$ cat config.mk
export PLATFORM = ihp-sg13g2
export DESIGN_NAME = bomb_game_ctrl
export DESIGN_NICKNAME = d
export VERILOG_FILES = /design/src/rtl/bomb_game_ctrl_pkg.sv /design/src/rtl/bomb_game_ctrl_strike_counter.sv /design/src/rtl/bomb_game_ctrl.sv
export SDC_FILE = /design/constraint.sdc
export NUM_CORES = 1
export LEC_CHECK = 0
export ABC_AREA = 1
export ABC_CLOCK_PERIOD_IN_PS = 2200
export BUFFER_PORTS_ARGS = -buffer_cell sg13g2_buf_2
export CAP_MARGIN = 20
export CORE_AREA = 20 20 83 86
export DETAILED_ROUTE_END_ITERATION = 10
export DIE_AREA = 0 0 103 106
export PLACE_DENSITY = 0.75
export SLEW_MARGIN = 40
export SYNTH_ARGS = -nofsm -noshare
export SYNTH_HDL_FRONTEND = slang
export SYNTH_HIERARCHICAL = 1
export SYNTH_SLANG_ARGS = --single-unit
$ cat constraint.sdc
create_clock -name clk -period 2.2 [get_ports clk]
set_input_delay 0.44 -clock clk [delete_from_list [all_inputs] [get_ports clk]]
set_output_delay 0.44 -clock clk [all_outputs]
set_load 0.005 [all_outputs]
$ cat src/rtl/bomb_game_ctrl_pkg.sv
// ---------------------------------------------------------------------------
// bomb_game_ctrl_pkg
// Shared definitions for the bomb puzzle game sequencer and for every module
// that decodes the game_state bus.
//   - GS_* : game_state bus encodings (the one place they are defined)
//   - TIME_*_DEFAULT : BCD countdown start times per difficulty
//   - game_fsm_t : sequencer state enum
//   - diff_to_time : difficulty select to initial time mapping
// ---------------------------------------------------------------------------
package bomb_game_ctrl_pkg;

    localparam logic [7:0] GS_IDLE     = 8'h00;
    localparam logic [7:0] GS_ACTIVE   = 8'h10;
    localparam logic [7:0] GS_DEFUSED  = 8'h20;
    localparam logic [7:0] GS_EXPLODED = 8'h30;

    localparam logic [11:0] TIME_EASY_DEFAULT = 12'h300;
    localparam logic [11:0] TIME_MED_DEFAULT  = 12'h200;
    localparam logic [11:0] TIME_HARD_DEFAULT = 12'h090;

    typedef enum logic [1:0] {
        ST_IDLE     = 2'd0,
        ST_ACTIVE   = 2'd1,
        ST_DEFUSED  = 2'd2,
        ST_EXPLODED = 2'd3
    } game_fsm_t;

    // Difficulty 0 -> easy, 1 -> medium, 2 and 3 -> hard.
    function automatic logic [11:0] diff_to_time(
        input logic [1:0]  difficulty,
        input logic [11:0] t_easy,
        input logic [11:0] t_med,
        input logic [11:0] t_hard
    );
        case (difficulty)
            2'd0:    return t_easy;
            2'd1:    return t_med;
            default: return t_hard;
        endcase
    endfunction

endpackage

$ cat src/rtl/bomb_game_ctrl_strike_counter.sv
// ---------------------------------------------------------------------------
// bomb_game_ctrl_strike_counter
// Saturating strike accumulator. Counts the set bits of the (already masked)
// strike vector each enabled cycle and adds them to the running count,
// saturating at MAX_STRIKES.
// Ports:
//   clk, reset      : clock, synchronous active-high reset
//   strike_masked   : strike pulses from modules in play
//   clear           : zero the count (takes priority over enable)
//   enable          : accumulate this cycle (game active)
//   strike_count    : registered saturating count
//   strike_flash    : registered, high for one cycle per accepted strike cycle
//   at_max          : combinational, this cycle's accumulated sum reaches max
// ---------------------------------------------------------------------------
module bomb_game_ctrl_strike_counter #(
    parameter int N_MOD       = 4,
    parameter int MAX_STRIKES = 3
) (
    input  logic             clk,
    input  logic             reset,
    input  logic [N_MOD-1:0] strike_masked,
    input  logic             clear,
    input  logic             enable,
    output logic [1:0]       strike_count,
    output logic             strike_flash,
    output logic             at_max
);

    // Wide enough for (max count 3) + (all N_MOD strikes at once).
    localparam int CW = $clog2(N_MOD + 4);

    logic [CW-1:0] pc [0:N_MOD];
    logic [CW-1:0] sum;
    logic [1:0]    sat_sum;
    logic [1:0]    count_reg;
    logic          flash_reg;

    // Ripple popcount of the masked strike vector.
    assign pc[0] = '0;
    generate
        for (genvar gi = 0; gi < N_MOD; gi++) begin : g_popcount
            assign pc[gi+1] = pc[gi] + {{(CW-1){1'b0}}, strike_masked[gi]};
        end
    endgenerate

    assign sum     = {{(CW-2){1'b0}}, count_reg} + pc[N_MOD];
    assign sat_sum = (sum >= CW'(MAX_STRIKES)) ? 2'(MAX_STRIKES) : sum[1:0];
    assign at_max  = enable && (sum >= CW'(MAX_STRIKES));

    always_ff @(posedge clk) begin
        if (reset || clear) begin
            count_reg <= 2'd0;
            flash_reg <= 1'b0;
        end else if (enable) begin
            count_reg <= sat_sum;
            flash_reg <= (pc[N_MOD] != '0);
        end else begin
            flash_reg <= 1'b0;
        end
    end

    assign strike_count = count_reg;
    assign strike_flash = flash_reg;

endmodule

$ cat src/rtl/bomb_game_ctrl.sv
// ---------------------------------------------------------------------------
// bomb_game_ctrl
// Top-level game sequencer for the bomb puzzle. Drives game_state for the
// countdown and puzzle modules, selects the countdown start time from the
// difficulty, aggregates solved/strike flags and decides win or explosion.
// Ports:
//   clk, reset            : 50 MHz clock, synchronous active-high reset
//   start                 : one-cycle start pulse
//   difficulty, module_en : sampled on start in IDLE
//   module_solved         : per-module solved level flags
//   strike                : per-module one-cycle strike pulses
//   sec_timer             : one-second pulse shared with the countdown
//   value_three/two/one   : countdown BCD digits (only tested for all zero)
//   game_state            : 00 idle, 10 active, 20 defused, 30 exploded
//   init_time             : BCD start time for the countdown
//   strike_count          : saturating strike count
//   strike_flash          : pulse per cycle with an accepted strike
// ---------------------------------------------------------------------------
module bomb_game_ctrl
    import bomb_game_ctrl_pkg::*;
#(
    parameter int          N_MOD       = 4,
    parameter int          MAX_STRIKES = 3,
    parameter logic [11:0] TIME_EASY   = TIME_EASY_DEFAULT,
    parameter logic [11:0] TIME_MED    = TIME_MED_DEFAULT,
    parameter logic [11:0] TIME_HARD   = TIME_HARD_DEFAULT
) (
    input  logic             clk,
    input  logic             reset,
    input  logic             start,
    input  logic [1:0]       difficulty,
    input  logic [N_MOD-1:0] module_en,
    input  logic [N_MOD-1:0] module_solved,
    input  logic [N_MOD-1:0] strike,
    input  logic             sec_timer,
    input  logic [3:0]       value_three,
    input  logic [3:0]       value_two,
    input  logic [3:0]       value_one,
    output logic [7:0]       game_state,
    output logic [11:0]      init_time,
    output logic [1:0]       strike_count,
    output logic             strike_flash
);

    game_fsm_t        state_reg, state_next;
    logic [11:0]      init_time_reg, init_time_next;
    logic [N_MOD-1:0] en_q_reg, en_q_next;
    logic             first_cycle_reg, first_cycle_next;
    logic             clear_strikes;
    logic             at_max;
    logic             expire;
    logic             win;
    logic             is_active;

    assign is_active = (state_reg == ST_ACTIVE);

    // The countdown still shows its old value during the first active cycle,
    // so an all-zero display then is not a real expiry.
    assign expire = sec_timer && !first_cycle_reg &&
                    (value_three == 4'd0) && (value_two == 4'd0) &&
                    (value_one == 4'd0);

    assign win = ((module_solved & en_q_reg) == en_q_reg);

    bomb_game_ctrl_strike_counter #(
        .N_MOD       (N_MOD),
        .MAX_STRIKES (MAX_STRIKES)
    ) u_strike_counter (
        .clk           (clk),
        .reset         (reset),
        .strike_masked (strike & en_q_reg),
        .clear         (clear_strikes),
        .enable        (is_active),
        .strike_count  (strike_count),
        .strike_flash  (strike_flash),
        .at_max        (at_max)
    );

    always_ff @(posedge clk) begin
        if (reset) begin
            state_reg       <= ST_IDLE;
            init_time_reg   <= TIME_EASY;
            en_q_reg        <= '1;
            first_cycle_reg <= 1'b0;
        end else begin
            state_reg       <= state_next;
            init_time_reg   <= init_time_next;
            en_q_reg        <= en_q_next;
            first_cycle_reg <= first_cycle_next;
        end
    end

    always_comb begin
        state_next       = state_reg;
        init_time_next   = init_time_reg;
        en_q_next        = en_q_reg;
        first_cycle_next = 1'b0;
        clear_strikes    = 1'b0;
        case (state_reg)
            ST_IDLE: begin
                if (start) begin
                    // An empty selection would be an instant win; play all.
                    en_q_next        = (module_en == '0) ? '1 : module_en;
                    init_time_next   = diff_to_time(difficulty, TIME_EASY,
                                                    TIME_MED, TIME_HARD);
                    clear_strikes    = 1'b1;
                    first_cycle_next = 1'b1;
                    state_next       = ST_ACTIVE;
                end
            end
            ST_ACTIVE: begin
                // Explosion wins ties with a simultaneous final solve.
                if (expire || at_max) begin
                    state_next = ST_EXPLODED;
                end else if (win) begin
                    state_next = ST_DEFUSED;
                end
            end
            ST_DEFUSED, ST_EXPLODED: begin
                if (start) begin
                    clear_strikes = 1'b1;
                    state_next    = ST_IDLE;
                end
            end
            default: begin
                clear_strikes = 1'b1;
                state_next    = ST_IDLE;
            end
        endcase
    end

    always_comb begin
        game_state = GS_IDLE;
        case (state_reg)
            ST_ACTIVE:   game_state = GS_ACTIVE;
            ST_DEFUSED:  game_state = GS_DEFUSED;
            ST_EXPLODED: game_state = GS_EXPLODED;
            default:     game_state = GS_IDLE;
        endcase
    end

    assign init_time = init_time_reg;

endmodule

# == Yosys cells after proc, flatten, opt, wreduce, memory -nomap -nowiden ==
# Index checks and enable logic that the tools add are counted.
# totals
latchBits,0
memories,0
input_bits,30
mem_bits_rw,0
word_cells,55
romBits,0
out_inout_bits,23
regBits,22
# classes
muxes,11
addsub,4
n_reduce_logical,21
eq_ne,8
mul,0
n_shift,0
bitwise,4
order_cmp,1
div_mod_pow,0
# ops
operator,count
10-bit one-hot mux with 2 select lines,1
6-bit one-hot mux with 3 select lines,1
4-bit logical NOT,4
2-bit two-way mux,5
4-bit bitwise AND,2
3-bit by 1-bit adder with 3-bit output,2
2-bit one-hot mux with 3 select lines,1
2-bit OR reduction,3
1-bit logical AND,5
"2-bit by 1-bit == test with 1-bit output, second input constant",2
"2-bit == test, second input constant",2
4-bit == test,1
2-bit logical NOT,2
4-bit two-way mux,1
"2-bit inequality test, second input constant",2
2-bit by 3-bit adder with 3-bit output,1
"3-bit by 2-bit >= comparator with 1-bit output, second input constant",1
"3-bit inequality test, second input constant",1
3-bit AND reduction,1
3-bit nonzero test,1
3-bit OR reduction,1
1-bit by 1-bit adder with 2-bit output,1
1-bit logical OR,2
1-bit two-way mux,2
3 further kinds,4

# == Depth between registers and ports, before layout ==
# depth
ltp_word,10
mapped_depth,18
ltp_nobuf,18

# == Hierarchy ==
# The synthesis kept the hierarchy.
# modules_own_cells
module,cells_each,seq_area_each_um2,instances,area_each_um2
bomb_game_ctrl,100,489.9,1,1188.4
bomb_game_ctrl_strike_counter,42,147.0,1,489.9

# == Worst setup path after synthesis ==
# Ideal clock, no wire load.
# synth_path
path_kind,input-to-reg
start,input strike[0]
end,register state_reg[0]
path_buffers,0
cell_stages,17
setup_slack_ns,0.689
t_arrival_ns,1.388
required_ns,2.077
setup_time_ns,0.123
cell_sequence,nand2_1 -> inv_1 -> xnor2_1 -> nand2b_1 -> nand2_1 -> nand2_1 -> nand2_2 -> nor2_2 -> nor2_1 -> nand3_1 -> nand2_1 -> a21oi_1 -> inv_1 -> nand3_1 -> nand2_1 -> nand2_1 -> a21oi_1
# synth_via
elab_chain_len,10
elab_cells_between_ends,12
classes_between,add/sub: 4; order compare: 1; eq/ne: 1; mux: 2; bitwise: 1; reduce/logical: 3
# synth_lines
item,line_no,text
start: declaration,bomb_game_ctrl.sv:34,"input logic [N_MOD-1:0] strike,"
4-bit bitwise AND *,bomb_game_ctrl.sv:71,".strike_masked (strike & en_q_reg),"
1-bit by 1-bit adder with 2-bit output *,bomb_game_ctrl_strike_counter.sv:42,"assign pc[gi+1] = pc[gi] + {{(CW-1){1'b0}}, strike_masked[gi]};"
3-bit by 1-bit adder with 3-bit output * (2 in a row),bomb_game_ctrl_strike_counter.sv:42,
2-bit by 3-bit adder with 3-bit output *,bomb_game_ctrl_strike_counter.sv:46,"assign sum = {{(CW-2){1'b0}}, count_reg} + pc[N_MOD];"
3-bit by 2-bit >= comparator with 1-bit output *,bomb_game_ctrl_strike_counter.sv:48,assign at_max = enable && (sum >= CW'(MAX_STRIKES));
1-bit logical AND *,bomb_game_ctrl_strike_counter.sv:48,
net at_max,bomb_game_ctrl.sv:50,logic at_max;
1-bit logical OR *,bomb_game_ctrl.sv:113,if (expire || at_max) begin
3-bit inequality test (no source line) / 2-bit two-way mux (equally long branches),n/a,
3-bit AND reduction (no source line) / 2-bit one-hot mux with 3 select lines (equally long branches),n/a,
end signal: assignment,bomb_game_ctrl.sv:86,state_reg <= state_next;
end: declaration,bomb_game_ctrl.sv:45,"game_fsm_t state_reg, state_next;"
# Mark *: on every way through the listed nets, which the timed path passes. The rest lies on a longest branch.
# A chain may end at the register's enable or synchronous reset.

# == Worst setup path after layout ==
# layout_path
start,input strike[1]
end,register state_reg[0]
# The elaborated chain is that of the path after synthesis.

==> impl_results.md <==
- Status: finished clean
- Ranking of synthesized cells by area: dfrbpq_1 (38%), nand2_1 (9.9%), buf_1 (6.5%), inv_1 (6.5%), nor2_1 (5.6%)
- RePlAce Congestion: ~0.55
- Hold Vio Cnt, Final: 0
- Hold depth: 2
- Startpoint types: primary input
- Initial DRT Pass Iterations: 4
- GRT Overall Usage: 0.0486
- Maximum vdd drop: about 1.7 mV
- Yosys warns: 4
- Hold path startpoint: init_time[7]
- Final Cell Area: roughly 2100 um2
- Endpoints failing setup: 0
- HPWL after DPL: between 3 and 4 mm
- Reg2reg path depth: 16
- Final min period: roughly 1.6 ns
- Power per Cell Area: about 240 nW/um2
- WHS: ~0.32 ns
- Max-fanout violation count: 0
- Routed wire length: about 3.7 mm
- Fin Setup TNS: 0 ns
- Number of top-level pins: 53
- Commonest cells post-synth: nand2_1 (23), inv_1 (20), buf_1 (15), dfrbpq_1 (13), nor2_1 (13)
- Post-synth cell types: 24
- H-Tree Depth: 1
- CTS tree: built
- Initial Utilization: 0.445
- Vias in the first global route: roughly 860
- Most common cell in the netlist: nand2_1
- Crit path kind: in2reg
- Sequential fraction of the synthesis area: 0.379
- Global-route wire length before repair: roughly 5.7 mm
- Worst reg2reg startpoint: en_q_reg[1]
- DR DRC count: 0
- CP arrival: roughly 1.6 ns
- Largest net degree at the start of global routing: 9
- Core area: ~3800 um2
- Hold-fix buffer count after cts: 0
- Area grow syn2layout: 26.8%
- Tap cells: 0
- Port-buffer cells: 38
- Worst-Margin Slew: around 0.21 ns
- CTS Buf Count: 3
- Post-synth top area cell: dfrbpq_1
- Share of layout cells above drive strength 1: 0.299
- Initial antenna violation count: 0
- DR WL/cell: 19.1 um
- Fmax: between 0.6 and 0.7 GHz
- Crit. End Element: register
- DR iter-0 viols: 50
- Critical Path RT: roughly 2.3 ns
- Post-Synthesis Cells: about 140
- CTS Sinks: 13
- Max Slew Vio Count: 0
- Top FF cell, synth: dfrbpq_1
- Leak: 110 nW
- RSZ-0062 raised after global routing: no
- FF-to-FF setup slack: around 0.72 ns
- Overflow after GRT: 0
- Clock Path Buffers: 2
- Worst hold path type: reg2reg
- Antenna-violating nets left: 0
- Chip width: 103 um
- Maximum fanout along the worst path: 4
- Max-cap violations: 0
- Nets@finish: around 230
- Instance area after placement: 2100 um2
- Post-CTS Setup Inserts: 0
- Num rows: 16
- Cts repair resizes: 0
- FF-to-FF End: state_reg[0]
- Worst rel slew slack: 0.917
- Fin crit share: 0.711
- Mean Syn Cell Area: approximately 12 um2
- Flops & latches, synth: 13
- Max reg flops: 4
- Vias per inst: 4.39
- CTS root buf: buf_2
- # diodes: 0
- Clock transition at the registers of the reported paths: approximately 0.07 ns
- Post-Syn Area: ~1700 um2
- Post-synth top area share: 0.379
- Clk_skew: around 0.0052 ns
- Vias: 852
- Worst skew pair latency: 0.17 ns
- Die H: roughly 110 um
- Die area: approximately 11000 um2
- Hold Path Sink: init_time[7]
==> kinds of logic (layout without fill, tap and decap cells) <==
logic type             Yosys count  count (layout)  share of synthesized area
AND/OR/NAND/NOR                 69              69                      0.351
buffers and inverters           40              68                      0.156
AO/OA/AOI/OAI                   16              16                     0.0919
flip-flops                      13              13                      0.379
other                            3              27                     0.0130
XOR/XNOR                         1               1                    0.00865
==> worst max-delay path: stages <==
cell and delay (ns):
buf_2 0.05, nand2_1 0.05, inv_1 0.10, inv_2 0.04
nand2_2 0.03, nand3_1 0.10, nand3_1 0.10, nand2_1 0.11
nand2_2 0.06, nand3_1 0.10, nand2_2 0.06, a21oi_1 0.06
inv_1 0.05, nand3_1 0.08, nand2_1 0.06, nand2_1 0.06
a21oi_1 0.06
==> cells in the final DEF (no fill, tap or decap), types with 3 or more instances in the layout <==
master / count
a21oi_1: 8
buf_2: 41
dfrbpq_1: 13
inv_1: 21
inv_2: 3
nand2_1: 23
nand2_2: 8
nand3_1: 10
nor2_1: 13
nor2b_1: 5
o21ai_1: 6
tiehi: 13
tielo: 14
==> routing by layer <==
layer | vias up | track usage | wire (um) | part of all wire
Metal1 | 510 | - | - | -
Metal2 | 331 | 0.145 | 2380 | 0.64
Metal4 | 0 | 0 | 44 | 0.012
Metal5 | - | 0 | 0 | 0
Metal3 | 11 | 0.0625 | 1280 | 0.35
==> how the worst max path moves through the flow <==
stage | startpoint | endpoint | slack [ns]
finish | strike[1] | state_reg[0] | 0.64
global route | strike[1] | state_reg[0] | 0.47
CTS | strike[1] | state_reg[0] | 0.66
detailed placement | strike[1] | state_reg[0] | 0.48
global placement | strike[0] | state_reg[0] | 0.55
floorplan | strike[0] | state_reg[0] | 0.69
==> stage by stage <==
stage               setup WS (ns)  std cells  total power [mW]   util
CTS                         0.662        194             0.522  0.564
finish                      0.635        194             0.517  0.564
floorplan                   0.689        166             0.410      -
global route                0.471        194             0.545  0.564
detailed placement          0.475        190             0.446  0.555
global placement            0.554        190             0.440  0.555
==> area by class of cell <==
cell class                      count  area [um2]
Clock buffer                        3        27.2
Clock inverter                      1        5.44
Fill cell                         233        1650
Inverter                           25         152
Multi-Input combinational cell     86         758
Sequential cell                    13         637
Tie cell                           27         196
Timing Repair Buffer               39         352
==> where the power goes <==
part	internal, mW	switching [mW]
clock network	0.0288	0.0470
registers	0.326	0.00771
logic	0.0478	0.0595
total	0.403	0.114
Power figures use the tool's default switching activity.
